===== config.mk =====
export PLATFORM = asap7
export DESIGN_NAME = lcd_timing_receiver
export DESIGN_NICKNAME = d
export VERILOG_FILES = /design/src/rtl/lcd_timing_receiver.sv
export SDC_FILE = /design/constraint.sdc
export NUM_CORES = 1
export LEC_CHECK = 0
export BUFFER_PORTS_ARGS = -buffer_cell BUFx2_ASAP7_75t_R
export CAP_MARGIN = 15
export CORE_UTILIZATION = 30
export CORNER = TC
export DETAILED_ROUTE_END_ITERATION = 8
export GPL_TIMING_DRIVEN = 0
export MAX_ROUTING_LAYER = M5
export PLACE_DENSITY = 0.54
export REMOVE_ABC_BUFFERS = 1
export SKIP_CTS_REPAIR_TIMING = 1
export SLEW_MARGIN = 10
export SYNTH_ARGS = -nofsm -noshare
export SYNTH_HDL_FRONTEND = slang
export SYNTH_SLANG_ARGS = --single-unit

===== constraint.sdc =====
# times in ps, capacitances in fF
create_clock -name i_clk -period 460 [get_ports i_clk]
set_input_delay 46 -clock i_clk [delete_from_list [all_inputs] [get_ports i_clk]]
set_output_delay 46 -clock i_clk [all_outputs]
set_load 2 [all_outputs]

===== src/rtl/lcd_timing_receiver.sv =====
// rtl/lcd_timing_receiver.sv - LCD sync/DE timing receiver: pixel stream recovery, timing measurement, lock tracking
module lcd_timing_receiver #(
   parameter int H_PERIOD    = 531,
   parameter int H_ACTIVE    = 480,
   parameter int V_PERIOD    = 288,
   parameter int V_ACTIVE    = 272,
   parameter int LOCK_FRAMES = 2
) (
   input  logic        i_clk,
   input  logic        i_res_n,
   input  logic        i_hsync,
   input  logic        i_vsync,
   input  logic        i_de,
   input  logic [15:0] i_data,
   output logic        o_pix_valid,
   output logic [9:0]  o_pix_x,
   output logic [8:0]  o_pix_y,
   output logic [15:0] o_pix_data,
   output logic [9:0]  o_line_period,
   output logic [9:0]  o_active_width,
   output logic [8:0]  o_frame_lines,
   output logic [8:0]  o_active_lines,
   output logic        o_frame_start,
   output logic        o_locked,
   output logic        o_err,
   output logic [7:0]  o_err_cnt
);
   localparam logic [9:0] C_H_PERIOD = 10'(H_PERIOD);
   localparam logic [9:0] C_H_ACTIVE = 10'(H_ACTIVE);
   localparam logic [8:0] C_V_PERIOD = 9'(V_PERIOD);
   localparam logic [8:0] C_V_ACTIVE = 9'(V_ACTIVE);
   localparam logic [7:0] C_LOCK     = 8'(LOCK_FRAMES);

   typedef enum logic [1:0] {SEARCH = 2'd0, CHECK = 2'd1, LOCKED = 2'd2} state_t;

   logic        r_hs, r_vs, r_de, r_hs_d, r_vs_d, r_de_d;
   logic [15:0] r_data;
   logic [9:0]  r_hcnt, r_derun, r_x;
   logic [8:0]  r_y, r_lines, r_alines;
   logic        r_line_bad;
   state_t      r_state, w_state_nxt;
   logic [7:0]  r_good, w_good_nxt, w_good_inc;
   logic        w_err_now;

   logic        w_ls, w_fs, w_de_fall, w_line_err, w_frame_err;
   logic [9:0]  w_hcnt_inc, w_run_base, w_run_inc, w_x_cur, w_x_inc;
   logic [8:0]  w_y_cur, w_y_inc, w_lines_inc, w_alines_inc, w_fl, w_al;

   always_ff @(posedge i_clk or negedge i_res_n) begin
      if (!i_res_n) begin
         r_hs   <= 1'b0;
         r_vs   <= 1'b0;
         r_de   <= 1'b0;
         r_data <= 16'd0;
         r_hs_d <= 1'b0;
         r_vs_d <= 1'b0;
         r_de_d <= 1'b0;
      end else begin
         r_hs   <= i_hsync;
         r_vs   <= i_vsync;
         r_de   <= i_de;
         r_data <= i_data;
         r_hs_d <= r_hs;
         r_vs_d <= r_vs;
         r_de_d <= r_de;
      end
   end

   assign w_ls         = r_hs_d & ~r_hs;
   assign w_fs         = r_vs_d & ~r_vs;
   assign w_de_fall    = r_de_d & ~r_de;
   assign w_hcnt_inc   = (r_hcnt == 10'h3FF) ? r_hcnt : r_hcnt + 10'd1;
   assign w_run_base   = (w_ls | ~r_de_d) ? 10'd0 : r_derun;
   assign w_run_inc    = (w_run_base == 10'h3FF) ? w_run_base : w_run_base + 10'd1;
   assign w_x_cur      = w_ls ? 10'd0 : r_x;
   assign w_x_inc      = (w_x_cur == 10'h3FF) ? w_x_cur : w_x_cur + 10'd1;
   assign w_y_cur      = w_fs ? 9'd0 : r_y;
   assign w_y_inc      = (r_y == 9'h1FF) ? r_y : r_y + 9'd1;
   assign w_lines_inc  = (r_lines == 9'h1FF) ? r_lines : r_lines + 9'd1;
   assign w_alines_inc = (r_alines == 9'h1FF) ? r_alines : r_alines + 9'd1;
   // A line or DE run closing in the frame-start cycle still belongs to the frame being closed
   assign w_fl         = w_ls ? w_lines_inc : r_lines;
   assign w_al         = w_de_fall ? w_alines_inc : r_alines;
   assign w_line_err   = (w_ls & (w_hcnt_inc != C_H_PERIOD)) |
                         (w_de_fall & (r_derun != C_H_ACTIVE));
   assign w_frame_err  = (w_fl != C_V_PERIOD) | (w_al != C_V_ACTIVE) | r_line_bad | w_line_err;
   assign w_good_inc   = r_good + 8'd1;

   always_ff @(posedge i_clk or negedge i_res_n) begin
      if (!i_res_n) begin
         r_hcnt         <= 10'd0;
         r_derun        <= 10'd0;
         r_lines        <= 9'd0;
         r_alines       <= 9'd0;
         r_line_bad     <= 1'b0;
         o_line_period  <= 10'd0;
         o_active_width <= 10'd0;
         o_frame_lines  <= 9'd0;
         o_active_lines <= 9'd0;
      end else begin
         if (w_ls) begin
            r_hcnt        <= 10'd0;
            o_line_period <= w_hcnt_inc;
         end else begin
            r_hcnt <= w_hcnt_inc;
         end
         if (r_de) r_derun <= w_run_inc;
         else if (w_ls) r_derun <= 10'd0;
         if (w_de_fall) o_active_width <= r_derun;
         if (w_fs) begin
            r_lines        <= 9'd0;
            r_alines       <= 9'd0;
            o_frame_lines  <= w_fl;
            o_active_lines <= w_al;
         end else begin
            if (w_ls) r_lines <= w_lines_inc;
            if (w_de_fall) r_alines <= w_alines_inc;
         end
         if (w_fs) r_line_bad <= 1'b0;
         else if (w_line_err && (r_state != SEARCH)) r_line_bad <= 1'b1;
      end
   end

   always_ff @(posedge i_clk or negedge i_res_n) begin
      if (!i_res_n) begin
         r_x         <= 10'd0;
         r_y         <= 9'd0;
         o_pix_valid <= 1'b0;
         o_pix_x     <= 10'd0;
         o_pix_y     <= 9'd0;
         o_pix_data  <= 16'd0;
      end else begin
         o_pix_valid <= r_de;
         if (r_de) begin
            o_pix_x    <= w_x_cur;
            o_pix_y    <= w_y_cur;
            o_pix_data <= r_data;
            r_x        <= w_x_inc;
         end else if (w_ls) begin
            r_x <= 10'd0;
         end
         if (w_fs) r_y <= 9'd0;
         else if (w_de_fall) r_y <= w_y_inc;
      end
   end

   always_ff @(posedge i_clk or negedge i_res_n) begin
      if (!i_res_n) begin
         r_state <= SEARCH;
         r_good  <= 8'd0;
      end else begin
         r_state <= w_state_nxt;
         r_good  <= w_good_nxt;
      end
   end

   always_comb begin
      w_state_nxt = r_state;
      w_good_nxt  = r_good;
      w_err_now   = 1'b0;
      case (r_state)
         SEARCH: begin
            if (w_fs) begin
               w_state_nxt = CHECK;
               w_good_nxt  = 8'd0;
            end
         end
         CHECK: begin
            if (w_fs) begin
               if (w_frame_err) begin
                  w_good_nxt = 8'd0;
               end else begin
                  w_good_nxt = w_good_inc;
                  if (w_good_inc >= C_LOCK) w_state_nxt = LOCKED;
               end
            end
         end
         LOCKED: begin
            // Leaving LOCKED on the first error is what limits a burst to one o_err pulse
            if (w_line_err || (w_fs && w_frame_err)) begin
               w_err_now   = 1'b1;
               w_state_nxt = CHECK;
               w_good_nxt  = 8'd0;
            end
         end
         default: begin
            w_state_nxt = SEARCH;
            w_good_nxt  = 8'd0;
         end
      endcase
   end

   always_ff @(posedge i_clk or negedge i_res_n) begin
      if (!i_res_n) begin
         o_frame_start <= 1'b0;
         o_locked      <= 1'b0;
         o_err         <= 1'b0;
         o_err_cnt     <= 8'd0;
      end else begin
         o_frame_start <= w_fs;
         o_locked      <= (w_state_nxt == LOCKED);
         o_err         <= w_err_now;
         if (w_err_now && (o_err_cnt != 8'hFF)) o_err_cnt <= o_err_cnt + 8'd1;
      end
   end
endmodule


# == Word level (Yosys, flattened, before mapping) ==
# Index checks and enable logic that the tools add are counted.
# word_totals
register_bits,174
input_bits,21
# classes
addsub,8
n_lt_le_gt_ge,1
eq_ne,18
muxes,34
bitwise,14
n_reduce_logical,11
# ops
cell,n
$mux 10,9
$mux 9,10
$mux 8,4
$add 10x1->10 const B,3
$eq 10x10->1 const B,3
$add 9x1->9 const B,3
$eq 9x9->1 const B,3
$pmux 8 s3,1
$ne 9x9->1 const B,2
$add 8x1->8 const B,2
$mux 2,5
$ne 10x10->1 const B,1
$ne 10x9->1 const B,1
$ge 8x2->1 const B,1
$ne 2x2->1 const B,4
$ne 8x8->1 const B,1
$reduce_bool 2->1,4
$pmux 2 s3,1
$and 1x1->1,5
$or 1x1->1,5
$eq 2x2->1 const B,2
$mux 1,4
$not 1->1,4
$logic_and 1x1->1,3
5 further kinds,5

# == Logic depth before layout (Yosys ltp) ==
# Gate-level depths: netlist of the first run.
# depth
word_depth,12
depth_mapped,10

# == Worst setup path before layout of the first run ==
# Ideal clock, no wire load.
# synth_path
path_kind,flip-flop to flip-flop
from,register r_lines[7]
to,register r_good[7]
setup_ps,18.7
arrival_ps,376.3
required_ps,441.3
setup_slack_ps,65.0
stages_incl_launch_ff,9
synth_period_minus_slack_ps,395.0
path_cell_list,DFFASRHQNx1 > OR5x1 > AND5x2 > XNOR2x2 > OA21x2 > AND4x2 > AND5x2 > AND5x2 > AO21x2
# synth_between
elab_chain_cells,11
word_cells_on_any_way,15
classes_between,add/sub: 1; eq/ne: 3; mux: 5; bitwise: 3; reduce/logical: 3
# synth_rtl
item,line,source
start: declaration,39,"logic [8:0] r_y, r_lines, r_alines;"
start signal: assignment,116,if (w_ls) r_lines <= w_lines_inc;
$add 9x1->9 / $eq 9x9->1 (equally long branches),79,assign w_lines_inc = (r_lines == 9'h1FF) ? r_lines : r_lines + 9'd1;
$mux 9,79,
$mux 9 (*),-,
$ne 9x9->1 (*),86,assign w_frame_err = (w_fl != C_V_PERIOD) | (w_al != C_V_ACTIVE) | r_line_bad | w_line_err;
$or 1x1->1 (*) (3 in series),86,
$logic_and 1x1->1,180,if (w_line_err || (w_fs && w_frame_err)) begin
$logic_or 1x1->1,180,
$ne 2x2->1 (no source line),-,
$reduce_and 3->1 (no source line),-,
end signal: assignment,153,r_good <= w_good_nxt;
end: declaration,42,"logic [7:0] r_good, w_good_nxt, w_good_inc;"
# Every way passes the cells marked *; elsewhere a longest branch is shown, timed or not. The select of a mux whose other input is x is not followed.
# A chain may end at the register's enable or synchronous reset.

# == Worst setup path in the final report of the first run ==
# layout_path
from,register r_de
to,register o_err_cnt[2]
# layout_between
elab_chain_cells,12
word_cells_on_any_way,14
classes_between,eq/ne: 1; mux: 3; bitwise: 7; reduce/logical: 3
# layout_rtl
item,line,source
start: declaration,36,"logic r_hs, r_vs, r_de, r_hs_d, r_vs_d, r_de_d;"
start signal: assignment,61,r_de <= i_de;
$not 1->1 (*),71,assign w_de_fall = r_de_d & ~r_de;
$and 1x1->1 (*),71,
$mux 9,-,
$ne 9x9->1,86,
$or 1x1->1 (3 in series),86,
$logic_and 1x1->1,180,
$logic_or 1x1->1 (*),180,
$mux 1 (*),180,
$mux 1 (*),161,case (r_state)
$logic_and 1x1->1 (*),203,if (w_err_now && (o_err_cnt != 8'hFF)) o_err_cnt <= o_err_cnt + 8'd1;
end signal: assignment,203,
end: declaration,26,output logic [7:0] o_err_cnt
# Every way passes the cells marked *; elsewhere a longest branch is shown, timed or not.

==> metrics, run 1 <==
Chip Height=22.37 microns; GRT Util Overall=0.07948; Post-Synthesis Cells=833; drt wl/cell=slightly below 2 microns; Final #Nets=about 1200; Post-synth ARST share=1.000; Fillers=between 2000 and 2500; fin area=154.4 sq um; Die ar.=500.4 sq um; Top Family by Delay on Critical Path=buffers and inverters; hold crit path type=input port to flip-flop; Startpoint Class=flip-flop; crit-path cells=BUFx6f -> BUFx6f -> BUFx12f -> CKINVDCx16 -> OR5x1 -> AO21x1 -> AOI211x1 -> AND4x2 -> BUFx6f -> AOI21x1 -> OA211x2 -> XNOR2x2; pre-CTS setup slack=-83.21 ps; final setup margin=around 22 ps; largest net degree at the start of global routing=71; reg2reg path depth=12; CTS max path bufs=2; CP endpoint kind=flip-flop; vias in the first global route=7559; Root Buffer=BUFx4; total power=0.0009268 W; hold_sp=i_de; Max stage delay on crit path=64 ps; leakage=110.2 nW; Inserted Clock Buffers=17; Hold Vio Cnt, Final=0; area growth from synthesis to layout=24.02%; final wirelength=2571 microns; Worst-Skew Late Latency=88 ps; reg2reg start=r_de; total of max-cap violations=0; DRT Pass-1 Iters=4; clk slew on worst S/H paths=17 ps; routed via count=8496; Rel. slew slack=0.4317; via/cell ratio=~6.4; # IOs=about 110; Crit Path Max Fanout=35; Ys Warns=1; Critical-path top delay cell=DFFASRHQNx1; Remaining DRCs=0; first-pass GRT wire length=3923 microns; Setup crit start=r_de; Die Width=between 20 and 25 microns; register area=about 66 sq um; CTS sink count=173; period utilization=0.9519; setup violators final=0; Hold Path Sink=r_de; Cell Area, Placed=143.0 sq um; htree depth=4; CTS tree=done; synth unique cells=43; routability-driven placement congestion ratio=approximately 0.58; hold depth=4; HPWL Detailed=1696 microns; Worst path most repeated cell=BUFx6f; P per Cell Area=6003 nW/um^2; Critical Path AT=approximately 510 ps; Tmin final=437.9 ps; initial drt markers=~220; CP Buf/Inv Count=5; post-synthesis cell area=124.5 sq um; flop2flop setup slack=22 ps; Pins Over Slew Limit=0; Slew @ Worst Pin=181.9 ps; Synth Register Bits=173; outcome=complete, no violations; Req. time, crit path=528 ps; Seq/Total Area, Yosys=0.5268; Max rail drop VDD=roughly 2.1 mV; share of cells above drive strength 1=0.3311; grt total ovfl=0; row count=75; n_diodes=0; Routed Antenna Nets=0; Crit Path Class=flip-flop to flip-flop; syn_area_per_cell=0.1494 sq um; clock skew=6.187 ps; IO buf count=105; Fin Hold WS=8.803 ps; worst reg2reg endpoint=o_err_cnt[2]; Most used DFF post-synth=DFFASRHQNx1; area of the multi-input gates=~50 sq um; Initial Util=0.3028; RSZ-0062 raised after global routing=false; Core Box Area=between 400 and 500 sq um; fmax=~2300 MHz
## tightest hold or removal path: stages
cell   delay, ps
BUFx2         15
BUFx2         17
BUFx2         17
BUFx2         17
## cells in the mapped netlist (12+ instances only)
library cell    n  area, sq um
AO21x1         59        5.161
AND2x2         35        3.062
AND3x1         27        2.362
NAND2x1        42        3.674
OAI21x1        22        2.566
AOI21x1        12        1.400
OA21x2         63        6.430
NOR2x1         43        3.762
OR4x1          18        1.837
DFFASRHQNx1   173        65.58
OA211x2        14        1.633
OR2x2          22        1.925
BUFx2          28        2.041
INVx1         138        6.036
OR3x1          44        3.849
XNOR2x2        14        2.245
## stage by stage
stage                 util  TNS (ps)  std cells
floorplan                -     -1748        971
global placement    0.3431     -5405       1226
detailed placement  0.3479     -1076       1235
CTS                 0.3603     -1230       1264
global route        0.3755         0       1337
finish              0.3755         0       1337
## worst max path at each step
stage	end	slack (ps)	cells past startpoint
floorplan	r_good[7]	-115	8
finish	o_err_cnt[2]	22	12
detailed placement	r_good[7]	-83	11
global route	o_err_cnt[2]	4	12
global placement	r_good[7]	-225	8
CTS	r_good[7]	-92	11
## report_power, final
group          leakage [nW]  total [W]  internal (W)  switching (W)
logic                  75.3   0.000181     0.0000836      0.0000974
registers              27.5   0.000369      0.000345      0.0000230
clock network          7.38   0.000377      0.000215       0.000162
## logic make-up (layout without fill, tap and decap cells)
group / Yosys count / after routing / share of synthesized area
flops: 173 / 173 / 0.5268
simple gates: 264 / 264 / 0.2013
xor+xnor: 17 / 17 / 0.02190
other cells: 1 / 173 / 0.0003514
compound gates: 203 / 203 / 0.1755
buf+inv: 175 / 357 / 0.07414
## routing by layer
metal | vias to the layer above | GRT usage | routed length (microns)
M1 | 3284 | - | -
M2 | 4859 | 0.1463 | 1129
M3 | 285 | 0.1166 | 1245
M4 | 68 | 0.02203 | 141
M5 | 0 | 0.01512 | 54
M6 | 0 | - | 0
M7 | - | - | 0
## final cells by class
type / instances / share of cell area
clock buffers: 26 / 0.03126
clock inverters: 3 / 0.001794
inverters: 141 / 0.04287
multi-input cells: 484 / 0.3218
flip-flops and latches: 173 / 0.4248
well taps: 150 / 0.02833
tie cells: 173 / 0.04901
repair buffers: 186 / 0.09935
repair inverters: 1 / 0.0007555
## state kept, by name (all words and copies together) (netlist names), 8 cells and up
name	flops
o_err_cnt	8
r_hcnt	10
o_pix_data	16
r_y	9
r_good	8
r_x	10
o_active_width	10
o_line_period	10
r_lines	9
r_derun	10
o_pix_x	10
o_active_lines	9
r_data	16
r_alines	9
o_pix_y	9
o_frame_lines	9
## placed cells by master, fill, tap and decap left out, types with 22 or more instances in the layout
| cell | n |
|---|---|
| TIEHIx1 | 173 |
| DFFASRHQNx1 | 173 |
| OR3x1 | 44 |
| BUFx2 | 166 |
| NAND2x1 | 41 |
| INVx1 | 136 |
| OA21x2 | 63 |
| AO21x1 | 59 |
| AND3x1 | 27 |
| AND2x2 | 35 |
| NOR2x1 | 43 |
| OAI21x1 | 22 |
| OR2x2 | 22 |
No activity file was read; power rests on OpenSTA's default activity.
==> inputs of run 2 (changes only) <==
--- a/config.mk
+++ b/config.mk
@@ -7,12 +7,12 @@
 export LEC_CHECK = 0
 export BUFFER_PORTS_ARGS = -buffer_cell BUFx2_ASAP7_75t_R
 export CAP_MARGIN = 15
-export CORE_UTILIZATION = 30
+export CORE_UTILIZATION = 40
 export CORNER = TC
 export DETAILED_ROUTE_END_ITERATION = 8
 export GPL_TIMING_DRIVEN = 0
 export MAX_ROUTING_LAYER = M5
-export PLACE_DENSITY = 0.54
+export PLACE_DENSITY = 0.66
 export REMOVE_ABC_BUFFERS = 1
 export SKIP_CTS_REPAIR_TIMING = 1
 export SLEW_MARGIN = 10
==> run 2 against run 1 <==
- hold slack got worse by 2.6 ps
- sequential power barely moved
- maximum frequency shrank 0.86%
- setup slack lost 3.8 ps
- first-iteration DRC count fell by 13%
- sequential share of layout area increased by 0.48 points
- critical endpoint is now r_good[7]
- largest cell class unchanged
==> metrics, run 2 (synthesis gave the netlist of run 1 again) <==
outcome=complete, no violations; drt wl/cell=1.794 microns; critical path depth=10; grt total ovfl=0; Setup crit start=r_de; Max rail drop VDD=around 2.1 mV; M2 wire length=957 microns; Max stage delay on crit path=61 ps; leakage=108.0 nW; vias in the first global route=7709; worst reg2reg endpoint=r_good[7]; clk slew on worst S/H paths=18 ps; Die Width=19.64 microns; fin cells=1315; biggest regs=o_pix_data: 16 flops, r_data: 16 flops; n_diodes=0; routed via count=8524; fmax=2264 MHz; area growth from synthesis to layout=22.64%; CP Capture Point=r_good[7]; P per Cell Area=5905 nW/um^2; flop2flop setup slack=18 ps; GRT Util Overall=0.09791; Die ar.=approximately 390 sq um; clock skew=around 6.4 ps; Startpoint Class=flip-flop; final wirelength=2359 microns; Root Buffer=BUFx4; htree depth=4; Req. time, crit path=between 500 and 600 ps; CTS sink count=173; Slew @ Worst Pin=210.4 ps; first-pass GRT wire length=3772 microns; share of cells above drive strength 1=0.3300; Chip Height=19.64 microns; CP endpoint kind=flip-flop; Worst-Skew Late Latency=around 87 ps; via/cell ratio=6.482; reg2reg path depth=10; reg2reg start=r_de; Crit Path Class=flip-flop to flip-flop; period utilization=0.9602; row count=65; Hold Vio Cnt, Final=0; Pins Over Slew Limit=0; total of max-cap violations=0; routability-driven placement congestion ratio=about 0.61; initial drt markers=191; Final #Nets=around 1200; Inserted Clock Buffers=17; Initial Util=0.4029; IO buf count=105; commonest non-fill, non-tap cells in the layout=173 x DFFASRHQNx1, 173 x TIEHIx1, 167 x BUFx2, 136 x INVx1, 63 x OA21x2; # IOs=between 100 and 150; RSZ-0062 raised after global routing=false; Remaining DRCs=0; largest net degree at the start of global routing=71; placed insts=1214; crit-path cells=BUFx6f -> BUFx6f -> CKINVDCx8 -> OA31x2 -> AOI221x1 -> AOI211x1 -> AND4x2 -> AND5x2 -> AND5x2 -> AO21x2; CP Buf/Inv Count=3; DRT Pass-1 Iters=4; Crit Path Max Fanout=70; HPWL Detailed=roughly 1600 microns; Critical-path top delay cell=DFFASRHQNx1; setup_tns=0 ps; Core Box Area=309.0 sq um; CTS max path bufs=2; Critical Path AT=509 ps; setup violators final=0; CTS tree=done; M3 wire len=1186 microns; Tmin final=441.7 ps; Top Family by Delay on Critical Path=simple AND/OR/NAND/NOR gates; Fin Hold WS=6.208 ps; Rel. slew slack=0.3425; Routed Antenna Nets=0; hold crit path type=input port to async pin; routed wl M4=157 microns
run 2: cell types whose count changed in the layout (fill, tap and decap cells not counted), moves of 2 or more:
cell    previous run  this run
BUFx10            19        16
BUFx3              9         7
BUFx8              5         1
INVx3              0         2
INVx4              2         5
run 2: through the flow:
stage / worst slack, ps / utilization / total power (W) / cell area, sq um
floorplan: -115.3 / - / 0.0004924 / 129.0
global placement: -207.5 / 0.4547 / 0.0005405 / 140.5
detailed placement: -47.62 / 0.4606 / 0.0005448 / 142.3
CTS: -55.40 / 0.4762 / 0.0008996 / 147.1
global route: 1.612 / 0.4941 / 0.0009345 / 152.7
finish: 18.33 / 0.4941 / 0.0009015 / 152.7
run 2: layout make-up:
class / count / area (sq um)
fill: 1651 / 156.3
sequential: 173 / 65.58
multi-input combinational: 484 / 49.69
timing repair buffer: 182 / 14.73
tie: 173 / 7.567
inverter: 141 / 6.503
tap: 130 / 3.791
clock buffer: 21 / 3.762
clock inverter: 11 / 1.050
run 2: worst min-delay path by stage:
stage	start	to	depth (start not counted)
floorplan	i_res_n	o_active_lines[0]	0
global placement	i_data[13]	r_data[13]	1
detailed placement	i_data[8]	r_data[8]	1
CTS	i_de	r_de	1
global route	i_data[11]	r_data[11]	4
finish	i_res_n	r_vs	4
run 2: report_power, final:
part	switching, W	internal, W
clock network	0.000176	0.000178
registers	0.0000234	0.000345
logic	0.0000955	0.0000827
total	0.000295	0.000606
run 2: per-layer routing:
layer / vias to the layer above / track usage / part of all wire
M1: 3277 / - / -
M2: 4833 / 0.1735 / 0.41
M3: 338 / 0.1501 / 0.50
M4: 76 / 0.02638 / 0.067
M5: 0 / 0.01791 / 0.024
M6: 0 / - / 0
M7: - / - / 0
run 2: tightest hold or removal path, delay by kind of cell:
kind                   cells  cell delay, ps
buffers and inverters      4              72
==> inputs of run 3 (changes only) <==
--- a/config.mk
+++ b/config.mk
@@ -12,7 +12,7 @@
 export DETAILED_ROUTE_END_ITERATION = 8
 export GPL_TIMING_DRIVEN = 0
 export MAX_ROUTING_LAYER = M5
-export PLACE_DENSITY = 0.66
+export PLACE_DENSITY = 0.62
 export REMOVE_ABC_BUFFERS = 1
 export SKIP_CTS_REPAIR_TIMING = 1
 export SLEW_MARGIN = 10
==> constraint.sdc (replaced) <==
# times in ps, capacitances in fF
create_clock -name i_clk -period 460 [get_ports i_clk]
set_input_delay 46 -clock i_clk [delete_from_list [all_inputs] [get_ports i_clk]]
set_output_delay 46 -clock i_clk [all_outputs]
set_load 0.5 [all_outputs]
==> run 3 against run 2 <==
- total power rose by 1.4%
- critical path depth fell by 1
- clock power rose by 6.8%
- core utilization rose by 0.29 points
- sequential share of layout area fell by 0.25 points
- hold slack got worse by 2.9 ps
- cell count fell by 0.15%
- register-to-register slack barely moved
- maximum frequency fell by 0.16%
- setup slack got worse by 0.73 ps
- clock-buffer cell count fell by 1
- largest power group is now clock
==> metrics, run 3 (synthesis gave the netlist of run 1 again) <==
outcome=complete, no violations; Max stage delay on crit path=67 ps; flop2flop setup slack=18 ps; # IOs=about 110; Req. time, crit path=529 ps; drt wl/cell=1.818 microns; CTS sink count=roughly 170; Inserted Clock Buffers=17; reg2reg start=r_de; CTS max path bufs=2; leakage=108.6 nW; Critical-path top delay cell=DFFASRHQNx1; area growth from synthesis to layout=23.35%; Tmin final=442.4 ps; Hold Vio Cnt, Final=0; Crit Path Max Fanout=70; share of cells above drive strength 1=0.3288; Initial Util=0.4029; post-layout util=0.4970; P per Cell Area=5955 nW/um^2; GRT Util Overall=0.09908; CTS tree=done; routed via count=roughly 8600; clk slew on worst S/H paths=~20 ps; initial drt markers=183; Setup crit start=r_de; CP endpoint kind=flip-flop; Core Box Area=between 300 and 400 sq um; Slew @ Worst Pin=about 180 ps; vias in the first global route=about 7800; biggest regs=o_pix_data: 16 flops, r_data: 16 flops; Worst-Skew Late Latency=88 ps; Startpoint Class=flip-flop; reg2reg path depth=9; HPWL Detailed=1592 microns; setup_tns=0 ps; Rel. slew slack=0.4270; crit-path cells=BUFx6f -> CKINVDCx11 -> OA31x2 -> AOI221x1 -> AOI211x1 -> AND4x2 -> AND5x2 -> AND5x2 -> AO21x2; clock skew=about 7 ps; IO buf count=105; Pins Over Slew Limit=0; hold crit path type=input port to async pin; Critical Path AT=slightly above 500 ps; period utilization=0.9617; Die ar.=385.8 sq um; Root Buffer=BUFx4; Cell Area, Placed=142.5 sq um; Die Width=19.64 microns; fin cells=1313; Crit Path Class=flip-flop to flip-flop; row count=65; CP Capture Point=r_good[7]; Routed Antenna Nets=0; commonest non-fill, non-tap cells in the layout=173 x DFFASRHQNx1, 173 x TIEHIx1, 164 x BUFx2, 136 x INVx1, 63 x OA21x2; grt total ovfl=0; placed insts=~1200; Worst path most repeated cell=AND5x2; Chip Height=19.64 microns; setup violators final=0; fin area=153.6 sq um; Fin Hold WS=3.307 ps; routability-driven placement congestion ratio=0.5992; worst reg2reg endpoint=r_good[7]; DRT Pass-1 Iters=4; Final #Nets=1191; first-pass GRT wire length=3802 microns; Max rail drop VDD=around 2.3 mV; total of max-cap violations=0; final wirelength=roughly 2400 microns; n_diodes=0; largest net degree at the start of global routing=73; Remaining DRCs=0; via/cell ratio=6.522; fmax=2260 MHz; htree depth=4; RSZ-0062 raised after global routing=false
run 3: worst max-delay path: cells and delay by family, from the launching register on:
| kind | cells | cell delay (ps) |
|---|---|---|
| flip-flops | 1 | 67 |
| AND/OR/NAND/NOR | 3 | 146 |
| buffers and inverters | 2 | 62 |
| AO/OA/AOI/OAI | 4 | 124 |
run 3: layer usage:
| layer | wire (microns) | share of wire | up-vias | global-route usage |
|---|---|---|---|---|
| M1 | - | - | 3272 | - |
| M2 | 974 | 0.41 | 4854 | 0.1759 |
| M3 | 1189 | 0.50 | 360 | 0.1531 |
| M4 | 155 | 0.065 | 77 | 0.02120 |
| M5 | 67 | 0.028 | 0 | 0.02194 |
| M6 | 0 | 0 | 0 | - |
| M7 | 0 | 0 | - | - |
run 3: area by class of cell:
cell class | instances | area, sq um
clock buffer | 20 | 3.980
clock inverter | 12 | 1.779
fill | 1611 | 155.4
inverter | 141 | 6.561
multi-input combinational | 484 | 49.69
sequential | 173 | 65.58
tap | 130 | 3.791
tie | 173 | 7.567
timing repair buffer | 180 | 14.61
run 3: worst min path at each step:
| stage | startpoint | to | slack [ps] | cells past startpoint |
|---|---|---|---|---|
| after floorplan | i_res_n | o_active_lines[0] | 25 | 0 |
| after CTS | i_de | r_de | -46 | 1 |
| after global placement | i_data[11] | r_data[11] | 51 | 1 |
| after detailed placement | i_data[8] | r_data[8] | 51 | 1 |
| final | i_res_n | o_pix_data[9] | 3 | 4 |
| after global routing | i_res_n | o_pix_data[9] | 3 | 4 |
run 3: power by group:
part	switching (W)	internal [W]
registers	0.0000233	0.000345
logic	0.0000850	0.0000822
clock network	0.000185	0.000194
total	0.000293	0.000621
run 3: through the flow:
step                      worst slack, ps   power, W
after floorplan                    -115.3  0.0004811
after global placement             -217.1  0.0005293
after detailed placement           -32.76  0.0005342
after CTS                          -37.26  0.0009133
after global routing                2.741  0.0009475
final                               17.60  0.0009145
